### src/rtl/matrix_pkg.sv
// Shared constants and types for the matrix solver and its residual checker.
package matrix_pkg;

  localparam int DATA_W = 20;

  typedef enum logic [2:0] {
    OP_GET_N  = 3'b000,
    OP_READ_Y = 3'b001,
    OP_READ_A = 3'b010,
    OP_READ_X = 3'b011,
    OP_NOP    = 3'b110
  } opcode_e;

  // S_WAIT_N is the cycle in which the GET_N response arrives and n is decided on.
  typedef enum logic [2:0] {
    S_IDLE   = 3'd0,
    S_REQ_N  = 3'd1,
    S_WAIT_N = 3'd2,
    S_REQ_Y  = 3'd3,
    S_REQ_A  = 3'd4,
    S_REQ_X  = 3'd5,
    S_CHECK  = 3'd6,
    S_DONE   = 3'd7
  } state_e;

endpackage

### src/rtl/resid_mac.sv
// Residual multiply-subtract datapath: acc = y, then acc -= A*x per column.
module resid_mac #(
  parameter int DATA_W = matrix_pkg::DATA_W
) (
  input  logic              clk,
  input  logic              rst_n,
  input  logic              load_i,
  input  logic              cap_a_i,
  input  logic              sub_i,
  input  logic [DATA_W-1:0] data_i,
  output logic [DATA_W-1:0] residual_o
);

  logic [DATA_W-1:0] acc_q, acc_d;
  logic [DATA_W-1:0] a_q, a_d;
  logic [DATA_W-1:0] prod_s;

  // Products and differences wrap at DATA_W bits.
  assign prod_s     = a_q * data_i;
  assign residual_o = acc_q - prod_s;

  // Accumulator and coefficient next-state selection.
  always_comb begin
    acc_d = acc_q;
    a_d   = a_q;
    if (load_i) begin
      acc_d = data_i;
    end else if (sub_i) begin
      acc_d = residual_o;
    end else begin
      acc_d = acc_q;
    end
    if (cap_a_i) begin
      a_d = data_i;
    end else begin
      a_d = a_q;
    end
  end

  // Datapath registers.
  always_ff @(posedge clk or negedge rst_n) begin
    if (!rst_n) begin
      acc_q <= {DATA_W{1'b0}};
      a_q   <= {DATA_W{1'b0}};
    end else begin
      acc_q <= acc_d;
      a_q   <= a_d;
    end
  end

endmodule

### src/rtl/matrix_residual_check.sv
// Verifies an upper-triangular solve (y = A*x) row by row via the memory command port.
// Optional feature macro RESID_MAXERR_EN: track the largest |residual| on max_err.
module matrix_residual_check #(
  parameter int DATA_W = matrix_pkg::DATA_W
) (
  input  logic              clk,
  input  logic              rst_n,
  input  logic              start,
  input  logic [DATA_W-1:0] in_data,
  output logic [2:0]        opcode,
  output logic [DATA_W-1:0] i,
  output logic [DATA_W-1:0] j,
  output logic              busy,
  output logic              done,
  output logic              pass,
  output logic [DATA_W-1:0] err_count,
  output logic [DATA_W-1:0] first_err_row,
  output logic [DATA_W-1:0] max_err
);
  import matrix_pkg::*;

  localparam logic [DATA_W-1:0] ZERO = {DATA_W{1'b0}};
  localparam logic [DATA_W-1:0] ONE  = {{(DATA_W-1){1'b0}}, 1'b1};

  state_e            state_q, state_d;
  logic [DATA_W-1:0] n_q, n_d, row_q, row_d, col_q, col_d;
  logic [2:0]        opcode_q, opcode_d, last_op_q;
  logic [DATA_W-1:0] i_q, i_d, j_q, j_d;
  logic              busy_q, busy_d, done_q, done_d, pass_q, pass_d;
  logic [DATA_W-1:0] err_q, err_d, first_q, first_d;
  logic [DATA_W-1:0] residual_s;
  logic              run_start_s, row_err_s, last_col_s, last_row_s;

  assign run_start_s = (state_q == S_IDLE) && start;
  assign last_col_s  = (col_q == (n_q - ONE));
  assign last_row_s  = (row_q == (n_q - ONE));
  assign row_err_s   = (state_q == S_CHECK) && (residual_s != ZERO);

  // State and loop counters.
  always_ff @(posedge clk or negedge rst_n) begin
    if (!rst_n) begin
      state_q <= S_IDLE;
      n_q     <= ZERO;
      row_q   <= ZERO;
      col_q   <= ZERO;
    end else begin
      state_q <= state_d;
      n_q     <= n_d;
      row_q   <= row_d;
      col_q   <= col_d;
    end
  end

  // Next-state and counter sequencing.
  always_comb begin
    state_d = state_q;
    n_d     = n_q;
    row_d   = row_q;
    col_d   = col_q;
    case (state_q)
      S_IDLE: begin
        if (start) state_d = S_REQ_N;
        else       state_d = S_IDLE;
      end
      S_REQ_N:  state_d = S_WAIT_N;
      S_WAIT_N: begin
        n_d   = in_data;
        row_d = ZERO;
        if (in_data == ZERO) state_d = S_DONE;
        else                 state_d = S_REQ_Y;
      end
      S_REQ_Y: begin
        state_d = S_REQ_A;
        col_d   = row_q;
      end
      S_REQ_A:  state_d = S_REQ_X;
      S_REQ_X: begin
        if (last_col_s) begin
          state_d = S_CHECK;
        end else begin
          state_d = S_REQ_A;
          col_d   = col_q + ONE;
        end
      end
      S_CHECK: begin
        if (last_row_s) begin
          state_d = S_DONE;
        end else begin
          state_d = S_REQ_Y;
          row_d   = row_q + ONE;
        end
      end
      S_DONE:  state_d = S_IDLE;
      default: state_d = S_IDLE;
    endcase
  end

  // Commands are decoded from the next state so they leave a register.
  always_comb begin
    opcode_d = OP_NOP;
    i_d      = ZERO;
    j_d      = ZERO;
    busy_d   = (state_d != S_IDLE);
    done_d   = (state_d == S_DONE);
    case (state_d)
      S_REQ_N: opcode_d = OP_GET_N;
      S_REQ_Y: begin
        opcode_d = OP_READ_Y;
        i_d      = row_d;
      end
      S_REQ_A: begin
        opcode_d = OP_READ_A;
        i_d      = row_d;
        j_d      = col_d;
      end
      S_REQ_X: begin
        opcode_d = OP_READ_X;
        i_d      = col_d;
      end
      default: opcode_d = OP_NOP;
    endcase
  end

  // Run result bookkeeping; results hold until the next accepted start.
  always_comb begin
    err_d   = err_q;
    first_d = first_q;
    if (run_start_s) begin
      err_d   = ZERO;
      first_d = ZERO;
    end else if (row_err_s) begin
      err_d = err_q + ONE;
      if (err_q == ZERO) first_d = row_q;
      else               first_d = first_q;
    end else begin
      err_d = err_q;
    end
    if (run_start_s)             pass_d = 1'b0;
    else if (state_d == S_DONE)  pass_d = (err_d == ZERO);
    else                         pass_d = pass_q;
  end

  // Output and result registers; last_op_q tags what in_data currently carries.
  always_ff @(posedge clk or negedge rst_n) begin
    if (!rst_n) begin
      opcode_q  <= OP_NOP;
      last_op_q <= OP_NOP;
      i_q       <= ZERO;
      j_q       <= ZERO;
      busy_q    <= 1'b0;
      done_q    <= 1'b0;
      pass_q    <= 1'b0;
      err_q     <= ZERO;
      first_q   <= ZERO;
    end else begin
      opcode_q  <= opcode_d;
      last_op_q <= opcode_q;
      i_q       <= i_d;
      j_q       <= j_d;
      busy_q    <= busy_d;
      done_q    <= done_d;
      pass_q    <= pass_d;
      err_q     <= err_d;
      first_q   <= first_d;
    end
  end

  resid_mac #(.DATA_W(DATA_W)) u_resid_mac (
    .clk        (clk),
    .rst_n      (rst_n),
    .load_i     (last_op_q == OP_READ_Y),
    .cap_a_i    (last_op_q == OP_READ_A),
    .sub_i      (last_op_q == OP_READ_X),
    .data_i     (in_data),
    .residual_o (residual_s)
  );

`ifdef RESID_MAXERR_EN
  logic [DATA_W-1:0] max_q, max_d, abs_s;

  assign abs_s = residual_s[DATA_W-1] ? (ZERO - residual_s) : residual_s;

  // Largest unsigned |residual| of the current run.
  always_comb begin
    if (run_start_s)                                max_d = ZERO;
    else if ((state_q == S_CHECK) && (abs_s > max_q)) max_d = abs_s;
    else                                            max_d = max_q;
  end

  // Max-error register.
  always_ff @(posedge clk or negedge rst_n) begin
    if (!rst_n) max_q <= ZERO;
    else        max_q <= max_d;
  end

  assign max_err = max_q;
`else
  assign max_err = ZERO;
`endif

  assign opcode        = opcode_q;
  assign i             = i_q;
  assign j             = j_q;
  assign busy          = busy_q;
  assign done          = done_q;
  assign pass          = pass_q;
  assign err_count     = err_q;
  assign first_err_row = first_q;

endmodule
### config.mk
export PLATFORM = ihp-sg13g2
export DESIGN_NAME = matrix_residual_check
export DESIGN_NICKNAME = d
export VERILOG_FILES = /design/src/rtl/matrix_pkg.sv /design/src/rtl/resid_mac.sv /design/src/rtl/matrix_residual_check.sv
export SDC_FILE = /design/constraint.sdc
export NUM_CORES = 1
export LEC_CHECK = 0
export ABC_CLOCK_PERIOD_IN_PS = 4260
export BUFFER_PORTS_ARGS = -buffer_cell sg13g2_buf_2
export CAP_MARGIN = 20
export CORE_MARGIN = 18
export CORE_UTILIZATION = 40
export CTS_CLUSTER_SIZE = 8
export DETAILED_ROUTE_END_ITERATION = 16
export GPL_TIMING_DRIVEN = 0
export REMOVE_ABC_BUFFERS = 1
export SYNTH_ARGS = -nofsm -noshare
export SYNTH_HDL_FRONTEND = slang
export SYNTH_SLANG_ARGS = --single-unit
### constraint.sdc
create_clock -name clk -period 4.26 [get_ports clk]
set_input_delay 0 -clock clk [delete_from_list [all_inputs] [get_ports clk]]
set_output_delay 0 -clock clk [all_outputs]
set_load 0.01 [all_outputs]
* After elaboration in Yosys (flattened, before gate mapping)
Cells that the tools add are included.
** Word-level totals
- Flip-flop bits (word level) :: 192
- Logic and storage cells :: 73
- Output and inout bits :: 106
- Bits of input ports :: 23
** Operators by class
- Reductions and logical operators :: 14
- Multipliers :: 1
- Multiplexer cells :: 21
- Eq/ne operators :: 17
- $add $sub $neg :: 5
** Operator list (count)
- $mux 20 :: 10
- $pmux 20 s2 :: 3
- $add 20x1->20 const B :: 3
- $logic_not 20->1 :: 3
- $eq 20x20->1 :: 2
- $pmux 3 s8 :: 1
- $eq 3x3->1 const B :: 7
- $mul 20x20->20 :: 1
- $reduce_bool 20->1 :: 1
- $sub 20x1->20 const B :: 1
- $sub 20x20->20 :: 1
- $eq 3x2->1 const B :: 5
- $pmux 3 s4 :: 1
- $eq 3x1->1 const B :: 3
- $reduce_bool 2->1 :: 4
- $mux 3 :: 2
- $logic_not 3->1 :: 1
- $mux 1 :: 3
- $reduce_bool 3->1 :: 1
- $logic_and 1x1->1 :: 2
- $mux 2 :: 1
- $reduce_and 2->1 :: 1
- $reduce_or 2->1 :: 1

* Longest topological paths before layout
Gate-level depths: netlist of run 1.
- Depth after elaboration :: 9
- Gate-level depth with buffers :: 35

* By module
Synthesis of run 1 repeated with hierarchy kept, for this count alone.
** Unflattened totals
- Cells, all modules :: 2876
- Area, all modules :: 37252.8 um^2
** By module, submodules not included
- resid_mac :: cells an instance 1798, seq. area each 1959.6 um^2, instances 1, area an instance 20684.3 um^2
- matrix_residual_check :: cells an instance 1078, seq. area each 7446.3 um^2, instances 1, area an instance 16568.5 um^2

* Least setup slack after synthesis of run 1
Ideal clock, no wire load.
- Path type :: register -> register
- Start point :: reg u_resid_mac.a_q[2]
- End point :: reg pass_q, in the netlist pass
- Data required time :: 4143 ps
- Data arrival time :: 3770 ps
- Stages on the path, launching flop included :: 32
- Library setup time :: 117 ps
- Setup slack :: 373 ps
- Path through :: dfrbpq_1 -> buf_8 -> nand2_1 -> o21ai_1 -> and2_1 -> buf_1 -> xor2_1 -> a21oi_1 -> xor2_1 -> xor2_1 -> nand4_1 -> and3_1 -> buf_1 -> or4_1 -> and3_1 -> buf_1 -> or3_1 -> a21oi_1 -> nand3b_1 -> buf_2 -> a221oi_1 -> or4_1 -> buf_4 -> o21ai_1 -> a21oi_2 -> o21ai_1 -> buf_2 -> and4_1 -> buf_4 -> nand4_1 -> a221oi_1 -> a21o_1
** On the way
- Cells in the longest elaborated chain, start to end :: 9
** Ends and longest elaborated chain
- start: declaration :: line resid_mac.sv:15 : logic [DATA_W-1:0] a_q, a_d;
- start signal: assignment :: line resid_mac.sv:44 : a_q <= {DATA_W{1'b0}};
- $mul 20x20->20 :: line resid_mac.sv:19 : assign prod_s = a_q * data_i;
- $sub 20x20->20 :: line resid_mac.sv:20 : assign residual_o = acc_q - prod_s;
- $reduce_bool 20->1 :: line matrix_residual_check.sv:37 : assign row_err_s = (state_q == S_CHECK) && (residual_s != ZERO);
- $logic_and 1x1->1 :: line matrix_residual_check.sv:37
- $mux 20 :: line matrix_residual_check.sv:131 : end else if (row_err_s) begin
- $mux 20 :: line matrix_residual_check.sv:128 : if (run_start_s) begin
- $logic_not 20->1 :: line matrix_residual_check.sv:139 : else if (state_d == S_DONE) pass_d = (err_d == ZERO);
- $mux 1 :: line matrix_residual_check.sv:139
- $mux 1 :: line matrix_residual_check.sv:138 : if (run_start_s) pass_d = 1'b0;
- end signal: assignment :: line matrix_residual_check.sv:162 : pass_q <= pass_d;
- end: declaration :: line matrix_residual_check.sv:29 : logic busy_q, busy_d, done_q, done_d, pass_q, pass_d;
No other way between the ends. The select of a mux whose other input is x is not followed.
A chain may end at the register's enable or synchronous reset.

* Worst setup path in the final report of run 1
- Start point :: reg u_resid_mac.a_q[4]
- End point :: reg pass_q, in the netlist pass
Same word-level chain as after synthesis.

==> flow_summary.ini, run 1 <==
[cells_and_area]
postLayoutCellArea_mm2 = 0.0427
layout_commonest_cell = buf_1
final_util_pct = 46.5
final_cell_mix = buf_1, nand2_1, xnor2_1
antenna_cells = 0
area_delta_synth_final_pct = 15.6
final_nets = 3281
drive_gt1_share_pct = 13.4

[clock_network]
cts.reportedPaths.clkPinSlew_ns = 0.03
clock_sinks = 192
clock_path_buffers = 3
cts_htree_levels = 5
clock_latency_ns = 0.31
cts_made_buffers = 49
cts_tree = built
cts_root_buf = buf_16

[synth]
yosysWarnings = 1
synthesis.area_mm2 = 0.0369
synth_compound_area_share_pct = 15.4
synth_xor_area_share_pct = 19.2
synth_comb_area_leader = simple AND/OR/NAND/NOR gates
synth.area.mux_share_pct = 3.39
synthSimpleGateAreaFrac_pct = 25.7
avgSynthCellArea_um2 = 13.0
ys_types = 36
synth-seq-cells = 192
synth-seq-area-share_pct = 25.5
syn_inst = 2847

[critical_path]
arrival_ns = 4.84
path_class = reg -> reg
timing.rr.start = u_resid_mac.a_q[4]
critPathMaxFanout = 8
crit_slowest_cell = dfrbpq_2
cp-start-kind = flip-flop
r2r_slack_ns = -0.39
crit_path_end_kind = flip-flop
path_buf_inv = 12
required_ns = 4.45
cp_top_family = buffers and inverters
startpoint = u_resid_mac.a_q[4]
cp_slowest_stage_delay_ns = 0.23

[sta]
setup_viol = 36
rsz0062_at_grt = yes
fin_skew_ns = 0.0264
drv_fanout = 1
fmax_mhz = 215
worst_pin_slew_ns = 0.506
post-route-period-util_pct = 109
setup_ws_ns = -0.388
holdWs_ns = 0.0393
hold_viol_final = 0
min_period_ns = 4.65
drv_slew = 0
relSlewSlack_pct = 79.8

[floorplanning]
row_count = 80
die_w_um = 340
io-pin-count = 129
dieArea_mm2 = 0.115
die_h_um = 340
fp.coreArea_mm2 = 0.0917
start_util_pct = 40.3
n_tap_cell = 0

[worst_hold_path]
min_path_type = in -> reg
hp-start = in_data[12]

[placed_design]
hpwl_mm = 71.1
gp_congestion = 0.500
dp_slack_ns = -1.92
dpl_cell_area_mm2 = 0.0362
placement.io_buffers = 108

[global_routing]
gr-total-overflow = 0
antenna_found_initial = 0
grt_pass1_vias = 19858
track_usage_pct = 10.2
grt_max_degree = 17
grt_pass1_wl_mm = 141

[routing]
drt_iter0_drc = 1510
drtPass1Iterations = 5
dr_total_vias = 21593
drtAntennaViolNets = 0
route.detailed.drc = 0
routed_wl_mm = 95.0
via_per_inst = 6.63
wl_per_cell_um = 29.2

[status]
violations = max-fanout violations, negative setup slack
status = complete, but fails checks

[flow_run]
drv_cap = 0
flip-flops by register name, indices dropped and copies added, names as in the netlist, 20 cells and up:
name,count
col_q,20
err_count,20
first_err_row,20
i,20
j,20
n_q,20
row_q,20
u_resid_mac.a_q,20
u_resid_mac.acc_q,20
final timing paths:
kind	depth (start not counted)	end
setup / recovery	34	pass
hold / removal	2	u_resid_mac.a_q[12]
setup reg to reg	34	pass
hold reg to reg	0	last_op_q[1]
max in group asynchronous	7	j[18]
min in group asynchronous	2	u_resid_mac.a_q[19]
synth_stat cells:
cell type,instances,share of area (%)
nor2b_2,1,0.034
nor2_1,193,3.8
a221oi_1,43,1.7
a22oi_1,69,2.0
dfrbpq_1,192,25
dlygate4sd2_1,1,0.039
nor4_1,32,0.94
xnor2_1,366,14
o21ai_1,232,5.7
inv_1,88,1.3
nor3_1,68,1.7
a21o_1,75,2.6
and3_1,18,0.62
xor2_1,122,4.8
nand3b_1,15,0.52
nand2_2,10,0.29
nand4_1,54,1.6
buf_1,231,4.5
nor4_2,3,0.18
or4_1,8,0.31
or3_1,14,0.48
and4_1,10,0.39
buf_2,39,0.96
buf_8,36,2.3
tielo,1,0.020
and2_1,76,1.9
buf_16,4,0.49
a21oi_1,132,3.2
nand2_1,407,8.0
nand3_1,91,2.2
mux2_1,69,3.4
or2_1,36,0.88
nand2b_1,37,0.91
buf_4,32,1.3
a21oi_2,4,0.16
nor2b_1,38,0.93
layer usage:
layer	wire, µm	GRT usage (%)	vias to the layer above	share of wire (%)
Metal1	-	-	10391	-
Metal2	46700	25.5	9917	49
Metal3	39300	15.3	1242	41
Metal4	8680	1.14	43	9.1
Metal5	215	0	-	0.23
stage by stage:
| step | TNS [ns] | instances |
|---|---|---|
| after floorplan | -7.00 | 2523 |
| after global placement | -70.57 | 2631 |
| after detailed placement | -67.44 | 2862 |
| after CTS | -1.03 | 3161 |
| after global routing | -11.56 | 3256 |
| final | -7.24 | 3256 |
layout make-up:
class | instances | area [µm²]
clock buffers | 49 | 2220
multi-input cells | 2223 | 24000
inverters | 88 | 481
repair buffers | 684 | 6430
tie cells | 20 | 145
fillers | 5480 | 49100
flip-flops and latches | 192 | 9430
what timing repair did:
item / CTS / global route
gates resized for setup: 217 / 95
setup endpoints to repair: 58 / 55
setup buffers: 260 / 119
pin swaps: 159 / 164
cloned: 0 / 0
hold buffers: 6 / 2
endpoints found under the hold margin: 10 / 2
cells by family (layout without fill, tap and decap cells):
logic type	after synthesis	count (layout)
and+or+nand+nor	1111	1111
AOI/OAI and AO/OA	555	555
xor gates and xnor gates	488	488
buffers and inverters	431	821
DFF	192	192
muxes	69	69
other	1	20
Power of run 1 is not shown: default switching activity piles up to over one toggle a cycle in this logic, so the estimate is an artifact.
==> run 2: changes to the inputs <==
--- a/config.mk
+++ b/config.mk
@@ -9,7 +9,7 @@
 export BUFFER_PORTS_ARGS = -buffer_cell sg13g2_buf_2
 export CAP_MARGIN = 20
 export CORE_MARGIN = 18
-export CORE_UTILIZATION = 40
+export CORE_UTILIZATION = 25
 export CTS_CLUSTER_SIZE = 8
 export DETAILED_ROUTE_END_ITERATION = 16
 export GPL_TIMING_DRIVEN = 0
==> flow_summary.ini, run 2 (synthesis gave the netlist of run 1 again) <==
[critical_path]
timing.rr.start = u_resid_mac.a_q[1]
crit_path_end_kind = flip-flop
cp_slowest_stage_delay_ns = 0.22
path_buf_inv = 12
arrival_ns = 4.72
startpoint = u_resid_mac.a_q[1]
required_ns = 4.44
critPathMaxFanout = 7
cp_top_family = simple AND/OR/NAND/NOR gates
crit_slowest_cell = dfrbpq_2
r2r_slack_ns = -0.28
endpoint = pass
crit_path_frequent_cell = buf_2
r2r-end = pass
reg2reg_depth = 35
path_class = reg -> reg
worst-path-stages = 35
cp-start-kind = flip-flop

[sta]
fin_skew_ns = 0.00875
drv_fanout = 1
fmax_mhz = 220
setup_ws_ns = -0.278
holdWs_ns = 0.0325
worst_pin_slew_ns = 0.625
setup_viol = 32
relSlewSlack_pct = 75.1
drv_slew = 0
hold_viol_final = 0
post-route-period-util_pct = 107
min_period_ns = 4.54
rsz0062_at_grt = yes

[routing]
via_per_inst = 6.48
drt_iter0_drc = 1286
wl_per_cell_um = 29.4
drtPass1Iterations = 5
drtAntennaViolNets = 0
dr_total_vias = 21156
route.detailed.drc = 0
routed_wl_mm = 95.8

[placed_design]
placement.io_buffers = 108
gp_congestion = 0.471
hpwl_mm = 71.7
placed_cells = 2856
dp_slack_ns = -2.06

[global_routing]
grt_pass1_wl_mm = 142
track_usage_pct = 6.74
grt_max_degree = 17
grt_pass1_vias = 19735
gr-total-overflow = 0
antenna_found_initial = 2

[status]
violations = max-fanout violations, negative setup slack
status = complete, but fails checks

[cells_and_area]
area_delta_synth_final_pct = 15.4
multi_input_area_mm2 = 0.0239
antenna_cells = 0
final_nets = 3288
final_cell_mix = buf_1, nand2_1, xnor2_1
layout_commonest_cell = buf_1
drive_gt1_share_pct = 12.6
stdcell_count = 3263
seq_area_mm2 = 0.00943
fillers = 9889

[worst_hold_path]
hp-start = in_data[16]
min_path_type = in -> reg

[floorplanning]
n_tap_cell = 0
die_h_um = 420
dieArea_mm2 = 0.177
io-pin-count = 129
start_util_pct = 25.2
row_count = 101
die_w_um = 420
fp.coreArea_mm2 = 0.147

[clock_network]
cts.reportedPaths.clkPinSlew_ns = 0.02
cts_root_buf = buf_16
cts_made_buffers = 49
clock_path_buffers = 3
cts_htree_levels = 5
clock_sinks = 192
cts_tree = built
clock_latency_ns = 0.30

[flow_run]
drv_cap = 0
## run 2: cell types whose count changed in the layout (fill, tap and decap cells not counted), sizes merged
cell | before | now
dlygate4sd3 | 8 | 4
buf | 725 | 736
## run 2: stage by stage
step / utilization [%] / setup TNS, ns / area [µm²]
finish: 29.1 / -5.52 / 42600
global route: 29.1 / -18.75 / 42600
CTS: 28.4 / -0.671 / 41700
detailed placement: 24.7 / -66.78 / 36100
global placement: 23.5 / -88.36 / 34500
floorplan: - / -7.00 / 33500
## run 2: final cells by class
class                      count  area share [%]
sequential                   192            22.1
multi-input combinational   2223            56.1
timing repair buffer         691            15.1
clock buffer                  49            5.21
inverter                      88            1.12
tie                           20           0.340
## run 2: worst min-delay path by stage
stage | end | slack [ns] | depth (start not counted)
final | u_resid_mac.a_q[16] | 0.03 | 2
after global routing | n_q[16] | 0.03 | 2
after CTS | u_resid_mac.a_q[16] | 0.01 | 2
after global placement | last_op_q[0] | 0.22 | 0
after floorplan | busy | 0.1 | 0
after detailed placement | last_op_q[0] | 0.21 | 0
## run 2: routing by layer
| layer | vias up | global-route usage (%) | routed length, µm |
|---|---|---|---|
| Metal5 | - | 0.0115 | 139 |
| Metal4 | 17 | 0.467 | 6800 |
| Metal3 | 944 | 10.9 | 42700 |
| Metal2 | 9785 | 16.0 | 46200 |
| Metal1 | 10410 | - | - |
## run 2: timing repair
action,4_1_cts,5_1_grt
hold endpoints to repair,9,0
gates cloned,0,0
hold buffers,4,0
endpoints found under the setup margin,64,53
pin swaps,182,122
setup buffers,278,94
resized for setup,235,63
Power of run 2 is left out for the same reason.
